## src/rtl/fb_pkg.sv

```systemverilog
// Shared constants and FSM state type for the frame-buffer line arbiter.
// The double-buffer feature is selected by defining FB_DOUBLE_BUFFER_EN.
package fb_pkg;

  localparam int unsigned FB_DATA_W         = 16;
  localparam int unsigned FB_WORDS_PER_LINE = 40;
  localparam int unsigned FB_LINES          = 480;
  localparam int unsigned FB_ADDR_W         = 16;
  localparam int unsigned FB_LINE_W         = 9;

  typedef enum logic {
    ST_IDLE  = 1'b0,
    ST_FETCH = 1'b1
  } fb_state_e;

endpackage

```

## src/rtl/fb_page_ctrl.sv

```systemverilog
// Display-page and swap-pending bookkeeping for double buffering.
// Only compiled when FB_DOUBLE_BUFFER_EN is defined.
`ifdef FB_DOUBLE_BUFFER_EN
module fb_page_ctrl (
  input  logic clk_i,
  input  logic reset_i,
  input  logic frame_start_i,
  input  logic wr_frame_done_i,
  output logic disp_page_o,
  output logic swap_pending_o
);

  logic disp_page_q, disp_page_d;
  logic swap_pending_q, swap_pending_d;

  // A finished frame only becomes visible at the next vertical blank.
  always_comb begin
    disp_page_d    = disp_page_q;
    swap_pending_d = swap_pending_q;
    if (frame_start_i && swap_pending_q) begin
      disp_page_d    = ~disp_page_q;
      swap_pending_d = wr_frame_done_i;
    end else if (wr_frame_done_i) begin
      swap_pending_d = 1'b1;
    end
  end

  always_ff @(posedge clk_i or posedge reset_i) begin
    if (reset_i) begin
      disp_page_q    <= 1'b0;
      swap_pending_q <= 1'b0;
    end else begin
      disp_page_q    <= disp_page_d;
      swap_pending_q <= swap_pending_d;
    end
  end

  assign disp_page_o    = disp_page_q;
  assign swap_pending_o = swap_pending_q;

endmodule
`endif

```

## src/rtl/fb_line_arbiter.sv

```systemverilog
// Frame-buffer memory arbiter: display line fetches pre-empt the frame writer.
// Define FB_DOUBLE_BUFFER_EN for two pages with a swap at vertical blank.
module fb_line_arbiter
  import fb_pkg::*;
#(
  parameter int unsigned DATA_W         = FB_DATA_W,
  parameter int unsigned WORDS_PER_LINE = FB_WORDS_PER_LINE,
  parameter int unsigned LINES          = FB_LINES,
  parameter int unsigned ADDR_W         = FB_ADDR_W,
  parameter int unsigned LINE_W         = FB_LINE_W
) (
  input  logic                              clk_50,
  input  logic                              reset,
  input  logic                              line_req,
  input  logic [LINE_W-1:0]                 line_idx,
  input  logic                              frame_start,
  output logic                              fetch_done,
  output logic                              lb_we,
  output logic [$clog2(WORDS_PER_LINE)-1:0] lb_addr,
  output logic [DATA_W-1:0]                 lb_data,
  input  logic                              wr_valid,
  output logic                              wr_ready,
  input  logic [ADDR_W-1:0]                 wr_addr,
  input  logic [DATA_W-1:0]                 wr_data,
  input  logic                              wr_frame_done,
  output logic [ADDR_W-1:0]                 mem_addr,
  output logic                              mem_we,
  output logic [DATA_W-1:0]                 mem_wdata,
  input  logic [DATA_W-1:0]                 mem_rdata,
  output logic                              overrun,
  output logic                              disp_page
);

  localparam int unsigned       K_W        = $clog2(WORDS_PER_LINE);
  localparam logic [ADDR_W-1:0] PAGE_WORDS = ADDR_W'(WORDS_PER_LINE * LINES);
  localparam logic [ADDR_W-1:0] LINE_WORDS = ADDR_W'(WORDS_PER_LINE);
  localparam logic [K_W-1:0]    K_LAST     = K_W'(WORDS_PER_LINE - 1);

  fb_state_e         state_q, state_d;
  logic [ADDR_W-1:0] base_q, base_d;
  logic [K_W-1:0]    k_q, k_d;
  logic              overrun_q, overrun_d;
  logic              lb_we_q, fetch_done_q;
  logic [K_W-1:0]    lb_addr_q;
  logic              swap_pending;
  logic              disp_page_w;
  logic              wr_page;

`ifdef FB_DOUBLE_BUFFER_EN
  fb_page_ctrl u_page_ctrl (
    .clk_i          (clk_50),
    .reset_i        (reset),
    .frame_start_i  (frame_start),
    .wr_frame_done_i(wr_frame_done),
    .disp_page_o    (disp_page_w),
    .swap_pending_o (swap_pending)
  );
  assign wr_page = ~disp_page_w;
`else
  // Single page: the writer updates the very page being scanned out.
  logic unused_page_inputs;
  assign unused_page_inputs = frame_start ^ wr_frame_done;
  assign disp_page_w        = 1'b0;
  assign swap_pending       = 1'b0;
  assign wr_page            = 1'b0;
`endif

  always_comb begin
    state_d   = state_q;
    base_d    = base_q;
    k_d       = k_q;
    overrun_d = overrun_q;
    wr_ready  = 1'b0;
    mem_addr  = '0;
    mem_we    = 1'b0;
    mem_wdata = '0;
    case (state_q)
      ST_IDLE: begin
        wr_ready = !line_req && !swap_pending;
        if (line_req) begin
          base_d  = (disp_page_w ? PAGE_WORDS : '0) + ADDR_W'(line_idx) * LINE_WORDS;
          k_d     = '0;
          state_d = ST_FETCH;
        end else if (wr_valid && !swap_pending) begin
          mem_addr  = (wr_page ? PAGE_WORDS : '0) + wr_addr;
          mem_we    = 1'b1;
          mem_wdata = wr_data;
        end
      end
      ST_FETCH: begin
        mem_addr = base_q + ADDR_W'(k_q);
        k_d      = k_q + 1'b1;
        if (line_req) begin
          overrun_d = 1'b1;
        end
        if (k_q == K_LAST) begin
          state_d = ST_IDLE;
        end
      end
      default: state_d = ST_IDLE;
    endcase
  end

  // Read data arrives a cycle after its address, so the line-buffer strobe trails by one.
  always_ff @(posedge clk_50 or posedge reset) begin
    if (reset) begin
      state_q      <= ST_IDLE;
      base_q       <= '0;
      k_q          <= '0;
      overrun_q    <= 1'b0;
      lb_we_q      <= 1'b0;
      lb_addr_q    <= '0;
      fetch_done_q <= 1'b0;
    end else begin
      state_q      <= state_d;
      base_q       <= base_d;
      k_q          <= k_d;
      overrun_q    <= overrun_d;
      lb_we_q      <= (state_q == ST_FETCH);
      lb_addr_q    <= k_q;
      fetch_done_q <= (state_q == ST_FETCH) && (k_q == K_LAST);
    end
  end

  assign lb_we      = lb_we_q;
  assign lb_addr    = lb_addr_q;
  assign lb_data    = mem_rdata;
  assign fetch_done = fetch_done_q;
  assign overrun    = overrun_q;
  assign disp_page  = disp_page_w;

endmodule

```

## config.mk

```make
export PLATFORM = ihp-sg13g2
export DESIGN_NAME = fb_line_arbiter
export DESIGN_NICKNAME = d
export VERILOG_FILES = /design/src/rtl/fb_pkg.sv /design/src/rtl/fb_page_ctrl.sv /design/src/rtl/fb_line_arbiter.sv
export SDC_FILE = /design/constraint.sdc
export NUM_CORES = 1
export LEC_CHECK = 0
export BUFFER_PORTS_ARGS = -buffer_cell sg13g2_buf_2
export CAP_MARGIN = 20
export CORE_ASPECT_RATIO = 1.4
export CORE_MARGIN = 18
export CORE_UTILIZATION = 48
export CTS_CLUSTER_SIZE = 7
export DETAILED_ROUTE_END_ITERATION = 16
export PLACE_DENSITY = 0.8
export SLEW_MARGIN = 10
export SYNTH_ARGS = -nofsm -noshare
export SYNTH_HDL_FRONTEND = slang
export SYNTH_SLANG_ARGS = --single-unit
```

## constraint.sdc

```tcl
create_clock -name clk_50 -period 1.5 [get_ports clk_50]
set_input_delay 0.225 -clock clk_50 [delete_from_list [all_inputs] [get_ports clk_50]]
set_output_delay 0.225 -clock clk_50 [all_outputs]
set_load 0.02 [all_outputs]
```

Word-level counts from Yosys, hierarchy flattened
Cells that the tools add are included.
- muxes and demuxes: 15
- multiply operators: 1
- reduce and logical (&&, ||, !) cells: 4
- $add $sub $neg: 2
- bitwise logic cells: 1
- equality and inequality tests: 2
- operators with widths (operator ; count):
    2-to-1 mux 16 bit ; 5
    case mux 16 bit (2 select lines) ; 1
    adder 15 x 6 -> 16 bit ; 1
    multiplier 9 x 3 -> 12 bit (second input constant) ; 1
    case mux 6 bit (2 select lines) ; 1
    adder 6 x 1 -> 6 bit (second input constant) ; 1
    == test 6 bit (second input constant) ; 1
    2-to-1 mux 1 bit ; 6
    2-to-1 mux 6 bit ; 1
    AND reduction 2 bit ; 2
    inequality test 2 bit (second input constant) ; 1
    case mux 1 bit (2 select lines) ; 1
    logical AND 1 bit ; 1
    logical NOT 1 bit ; 1
    NOT 1 bit ; 1
- register bits after elaboration: 28
- logic and storage cells: 32
- output and inout port bits: 60
- input bits: 63

Logic depth before layout (Yosys ltp)
Gate-level depths: netlist of the first run.
- depth after elaboration: 3
- gate-level depth with buffers: 8
- depth with buffers taken out: 6

Least setup slack after synthesis of the first run
Ideal clock, no wire load.
- path kind: register to output
- start: reg k_q[3]
- end: out mem_addr[11]
- stages on the path, launching flop included: 8
- path slack: 0.123 ns
- buffers on the path: 1
- arrival time: 1.152 ns
- required time: 1.275 ns
- path through: dfrbpq_1 > buf_8 > a21o_1 > a221oi_1 > nor3_2 > nand4_1 > xor2_1 > o21ai_1
- cells in the longest elaborated chain, start to end: 2
- RTL lines (what ; RTL line ; source):
    start: declaration ; fb_line_arbiter.sv:41 ; logic [K_W-1:0] k_q, k_d;
    start signal: assignment ; fb_line_arbiter.sv:117 ; k_q <= k_d;
    adder 15 x 6 -> 16 bit ; fb_line_arbiter.sv:91 ; mem_addr = base_q + ADDR_W'(k_q);
    case mux 16 bit (2 select lines) ; fb_line_arbiter.sv:77 ; case (state_q)
    end: declaration ; fb_line_arbiter.sv:26 ; output logic [ADDR_W-1:0] mem_addr,
No other way between the ends.

Worst setup path in the final report of the first run
- start: reg base_q[3]
- end: out mem_addr[11]
- cells in the longest elaborated chain, start to end: 2
- RTL lines (what ; RTL line ; source):
    start: declaration ; fb_line_arbiter.sv:40 ; logic [ADDR_W-1:0] base_q, base_d;
    start signal: assignment ; fb_line_arbiter.sv:116 ; base_q <= base_d;
    adder 15 x 6 -> 16 bit ; fb_line_arbiter.sv:91 ;
    case mux 16 bit (2 select lines) ; fb_line_arbiter.sv:77 ;
No other way between the ends.

==> flow_summary.ini, run 1 <==
[status]
status = complete, but fails checks
violations = setup timing

[worst_setup_path]
path_buf_inv = 1
crit_fanout = 6
crit_slowest_cell = dfrbpq_2
arrival_ns = 1.34
critPathMaxStageDelay_ns = 0.20
critPathKind = reg2out
startpoint_type = flop
critical_path.top_delay_family = simple AND/OR/NAND/NOR gates
worst_setup_path_end_kind = primary output
crit_chain = a21o_1 -> a221oi_1 -> nor3_2 -> nand4_1 -> xor2_1 -> o21ai_1 -> buf_2
required_ns = 1.27

[run]
maxCapViolCount = 0

[synthesis]
syn-cell-area_sq_mm = 0.00377
synth_common_cells = o21ai_1, nand2_1, dfrbpq_1
yosysMostFrequentCell = o21ai_1
yosysWarningCount = 1
synth_top_area_share = 0.364
synth-seq-area-share = 0.364
postSynthCellCount = 273
ys.flop_type = dfrbpq_1
ys_ff_latch = 28
synth_area_leaders = dfrbpq_1, o21ai_1, nand2_1, xor2_1, and2_1
synth.distinct_cells = 30
synth_area_per_cell_sq_um = 13.8
yosys.area.top_type = dfrbpq_1
synth_fp_nets = 336

[die]
die_area_sq_mm = 0.0156
rows = 27
die_h_um = 141
initial_core_util = 0.497
num_tap_cells = 0
coreArea_sq_mm = 0.00759
ios = 123
die_x_um = 111

[pwr]
powerDensity_mw_per_mm2 = 723
power_switching_share = 0.337
vdd_drop_max_mv = 4.34
power_frac_seq = 0.485
p_sw_mw = 1.13
p_int_mw = 2.23
p_comb_frac = 0.435
power.total_mw = 3.36
p_leak_nw = 209
power_frac_clock = 0.080

[grt]
use_metal4 = 0.00249
gr-usage-metal2 = 0.195
busiest_layer = Metal2
grt_pass1_vias = 1965
grt.total_usage = 0.0698
grt.metal3_usage = 0.0952
grt_max_degree = 9
antenna_found_initial = 0
grt_pass1_wl_um = 12400
gr-total-overflow = 0

[final_layout]
regArea_sq_mm = 0.00138
final_core_util = 0.612
drive_above_1_share = 0.286
multi_input_area_sq_mm = 0.00198
area_delta_synth_final_pct = 23.2
num-fill-cells = 436
antenna-diode-count = 0
fin_area_sq_mm = 0.00465
final_net_count = 436

[timing]
period_minus_slack_ns = 1.56
final-hold-violation-count = 0
clock_skew_ns = 0.00300
setup_viol = 7
min_period_over_period = 1.04
fmax_ghz = 0.640
max_slew_margin = 0.915
fanout_violations = 0
finalWorstSetupSlack_ns = -0.0626
rsz0062_at_grt = yes
tightest_slew_ns = 0.213
whs_ns = 0.239
slew_viol_final = 0

[route]
viasPerCell = 5.58
drt-initial-drc-count = 118
ant_nets = 0
firstDrtPassIters = 4
wl_per_cell_um = 22.4
wirelength_um = 8310
vias = 2072
drc = 0

[clocking]
cts_root_buffer = buf_4
cts_buffers = 5
path_clk_slew_ns = 0.05
numClockSinks = 28
cts_tree = built
clk_path_buf_depth = 2
cts_hold_buf = 0
clk_latency_ns = 0.19
htree_levels = 2

[placement]
gp_congestion = 0.489
detailed_place.area_sq_mm = 0.00448
post-place-ws_ns = 0.0674
dpl.hpwl_um = 6880
port_buffers = 87

[hold_path]
hold_path.class = in2reg
==> cells in the final DEF (no fill, tap or decap), drive strengths merged, types with 8 or more instances in the layout <==
cell and n:
nor2 12, nand3 10, and2 21, dfrbpq 28, xor2 15, a21oi 8
buf 133, nand2 32, inv 18, xnor2 12, o21ai 34, a22oi 16
==> power by group through the flow <==
stage	Clock [mW]	Sequential (mW)	Combinational, mW
floorplan	0	1.64	0.876
global placement	0	1.62	1.32
detailed placement	0	1.64	1.36
CTS	0.275	1.63	1.40
global route	0.299	1.67	1.59
finish	0.268	1.63	1.46
==> worst register-to-register path, stage delays in order, from the launching register on <==
cell and delay, ns:
dfrbpq_1 0.19, inv_1 0.05, nand2_1 0.17, buf_1 0.19
buf_1 0.15, o21ai_1 0.11
==> metrics by stage <==
stage	instances	TNS (ns)
after global placement	359	0
after CTS	371	-0.334
after global routing	371	-1.41
after floorplan	273	0
final	371	-0.270
after detailed placement	359	0
==> worst paths after layout <==
kind	start	end	slack (ns)	cells past startpoint
max	base_q[3]	mem_addr[11]	-0.06	7
min reg2reg	k_q[5]	lb_addr[5]	0.26	0
max reg2reg	state_q	base_q[8]	0.51	5
min	line_req	overrun	0.24	2
max in group asynchronous	reset	base_q[8]	0.84	3
min in group asynchronous	reset	lb_addr[2]	0.38	2
==> what timing repair did <==
action,CTS,global route
setup buffers,7,1
gates cloned,0,0
pin swaps,7,6
resized for setup,8,3
setup endpoints to repair,9,10
==> area by class of cell <==
class | count | area share
Multi-Input combinational cell | 191 | 0.426
Sequential cell | 28 | 0.297
Timing Repair Buffer | 128 | 0.238
Inverter | 18 | 0.0215
Clock buffer | 5 | 0.0156
Tie cell | 1 | 0.00156
==> routing by layer <==
| layer | vias up | routed length, um |
|---|---|---|
| Metal5 | - | 0 |
| Metal4 | 0 | 207 |
| Metal3 | 36 | 3130 |
| Metal2 | 921 | 4970 |
| Metal1 | 1115 | - |
==> cell families after synthesis <==
family                    Yosys count  synth area share
AOI/OAI and AO/OA                  64             0.168
buffers and inverters              53             0.113
muxes                               6            0.0342
DFF                                28             0.364
xor gates and xnor gates           27             0.104
and+or+nand+nor                    94             0.215
other                               1           0.00192
==> state kept, by name, summed over array words and instances, names as in the netlist <==
register	flops
overrun	1
state_q	1
k_q	6
lb_we	1
base_q	12
lb_addr	6
fetch_done	1
(Power assumes the default switching activity.)
==> run 2, diff against run 1 <==
--- a/config.mk
+++ b/config.mk
@@ -5,14 +5,14 @@
 export SDC_FILE = /design/constraint.sdc
 export NUM_CORES = 1
 export LEC_CHECK = 0
+export ABC_AREA = 1
 export BUFFER_PORTS_ARGS = -buffer_cell sg13g2_buf_2
 export CAP_MARGIN = 20
 export CORE_ASPECT_RATIO = 1.4
-export CORE_MARGIN = 18
-export CORE_UTILIZATION = 48
+export CORE_UTILIZATION = 46
 export CTS_CLUSTER_SIZE = 7
 export DETAILED_ROUTE_END_ITERATION = 16
-export PLACE_DENSITY = 0.8
+export PLACE_DENSITY = 0.79
 export SLEW_MARGIN = 10
 export SYNTH_ARGS = -nofsm -noshare
 export SYNTH_HDL_FRONTEND = slang
==> flow_summary.ini, run 2 <==
[status]
status = complete, but fails checks
violations = setup timing

[worst_setup_path]
reg2reg_depth = 7
r2r_setup_slack_ns = 0.31
crit_fanout = 2
required_ns = 1.27
cp_common_cell = buf_1
critPathMaxStageDelay_ns = 0.20
arrival_ns = 1.68
timing.rr.end = k_q[5]
critPathKind = reg2out
startpoint_type = flop
crit_chain = xor2_1 -> buf_1 -> buf_1 -> buf_1 -> buf_1 -> buf_1 -> buf_1 -> buf_1 -> buf_1 -> buf_1 -> buf_1 -> buf_1 -> nand2b_1 -> nand3_1 -> o21ai_1 -> buf_2
crit_slowest_cell = dfrbpq_2
r2r-start = state_q
worst_setup_path_end_kind = primary output

[die]
die_x_um = 107
initial_core_util = 0.478
ios = 123
rows = 26
coreArea_sq_mm = 0.00703
num_tap_cells = 0
die_h_um = 136
die_area_sq_mm = 0.0146

[clocking]
cts_hold_buf = 0
path_clk_slew_ns = 0.05
htree_levels = 2
cts_buffers = 5
clk_latency_ns = 0.20
numClockSinks = 28
cts_tree = built
cts_root_buffer = buf_4
clk_path_buf_depth = 2

[placement]
gp_congestion = 0.480
port_buffers = 87
dpl.hpwl_um = 6360

[timing]
period_minus_slack_ns = 1.91
fanout_violations = 0
finalWorstSetupSlack_ns = -0.405
min_period_over_period = 1.27
fmax_ghz = 0.525
tightest_slew_ns = 0.238
setup_viol = 11
clock_skew_ns = 0.00461
slew_viol_final = 0
setup_tns_ns = -2.86
whs_ns = 0.206
final-hold-violation-count = 0
max_slew_margin = 0.905
rsz0062_at_grt = yes

[final_layout]
num-fill-cells = 394
largest_register = base_q
drive_above_1_share = 0.276
final_net_count = 450
layout_commonest_cell = buf_2
mostFrequentLayoutCells = buf_2, buf_1, nand2_1, inv_1, dfrbpq_1
largest_register_ffs = 12
area_delta_synth_final_pct = 33.3
antenna-diode-count = 0

[grt]
grt.total_usage = 0.0714
gr-total-overflow = 0
grt_max_degree = 9
grt_pass1_vias = 1827
grt_pass1_wl_um = 11400
antenna_found_initial = 0

[pwr]
powerDensity_mw_per_mm2 = 766
p_leak_nw = 185
vdd_drop_max_mv = 8.42

[route]
vias = 1993
wirelength_um = 7880
drc = 0
route.metal3.wl_um = 2980
viasPerCell = 5.14
drt-initial-drc-count = 105
firstDrtPassIters = 4
wl_metal4_um = 318
wl_metal2_um = 4590
ant_nets = 0
wl_per_cell_um = 20.3

[synthesis]
synth_top_area_share = 0.408
yosysWarningCount = 1
yosys.area.top_type = dfrbpq_1
synth_area_leaders = dfrbpq_1, nand2_1, o21ai_1, nor2_1, inv_1
postSynthCellCount = 263
yosysMostFrequentCell = nand2_1
syn-cell-area_sq_mm = 0.00336
synth_area_per_cell_sq_um = 12.8
synth.distinct_cells = 23
synth_common_cells = nand2_1, inv_1, dfrbpq_1
synth_fp_nets = 326
ys_ff_latch = 28
ys.flop_type = dfrbpq_1
synth-seq-area-share = 0.408

[run]
maxCapViolCount = 0

[hold_path]
hp-start = line_idx[0]
worstHoldPathCells = 3
hold_path.class = in2reg
holdPathEnd = base_q[3]
==> run 2: cell count changes in the layout (fill, tap and decap cells not counted), moves of 9 or more <==
cell,delta
inv_1,+13
nor2_1,+12
and2_1,-20
o21ai_1,-9
buf_1,+13
nand2_1,+17
a22oi_1,-15
nor2b_1,+14
==> run 2: stage by stage <==
stage | instance area [sq um] | power [mW] | worst slack, ns | instances | util
floorplan | 3360 | 2.41 | -0.115 | 263 | -
global placement | 4250 | 2.93 | -0.0447 | 364 | 0.605
detailed placement | 4250 | 2.97 | -0.0992 | 364 | 0.605
CTS | 4390 | 3.29 | -0.318 | 377 | 0.624
global route | 4480 | 3.65 | -0.520 | 388 | 0.637
finish | 4480 | 3.43 | -0.405 | 388 | 0.637
==> run 2: cell families (layout without fill, tap and decap cells) <==
family / Yosys count / after routing / share of synthesized area
flip-flops: 28 / 28 / 0.408
AND/OR/NAND/NOR: 123 / 123 / 0.301
AO/OA/AOI/OAI: 40 / 40 / 0.112
XOR/XNOR: 18 / 18 / 0.0778
buffers and inverters: 53 / 178 / 0.0989
other: 1 / 1 / 0.00216
==> run 2: timing repair <==
| action | 4_1_cts | 5_1_grt |
|---|---|---|
| gates resized for setup | 1 | 5 |
| setup buffers | 5 | 11 |
| pin swaps | 0 | 2 |
| endpoints found under the setup margin | 9 | 18 |
==> run 2: worst max path at each step <==
stage,from,to,slack (ns),cells past startpoint
floorplan,k_q[4],mem_addr[15],-0.12,11
global placement,base_q[4],mem_addr[15],-0.04,12
detailed placement,k_q[4],mem_addr[15],-0.1,12
CTS,k_q[4],mem_addr[15],-0.32,12
global route,k_q[4],mem_addr[4],-0.52,16
finish,base_q[4],mem_addr[4],-0.41,16
==> run 2: power breakdown <==
part / internal (mW) / switching (mW) / total (mW)
logic: 0.689 / 0.865 / 1.55
registers: 1.44 / 0.135 / 1.58
clock network: 0.146 / 0.153 / 0.299
==> run 2: critical path: cells and delay by family, from the launching register on <==
| family | cells | cell delay, ns |
|---|---|---|
| buffers and inverters | 12 | 0.89 |
| AND/OR/NAND/NOR | 2 | 0.16 |
| XOR/XNOR | 1 | 0.15 |
| AO/OA/AOI/OAI | 1 | 0.06 |
| flip-flops | 1 | 0.20 |
==> run 2: metal layers <==
metal   part of all wire  global-route usage
Metal2              0.58               0.201
Metal3              0.38              0.0965
Metal4             0.040            0.000330
Metal5                 0                   0
==> run 2: layout make-up <==
class / instances / area, sq um / share of cell area
multi-input cells: 181 / 1650 / 0.370
flip-flops and latches: 28 / 1380 / 0.307
repair buffers: 140 / 1180 / 0.264
inverters: 30 / 163 / 0.0365
clock buffers: 8 / 94.3 / 0.0211
tie cells: 1 / 7.26 / 0.00162
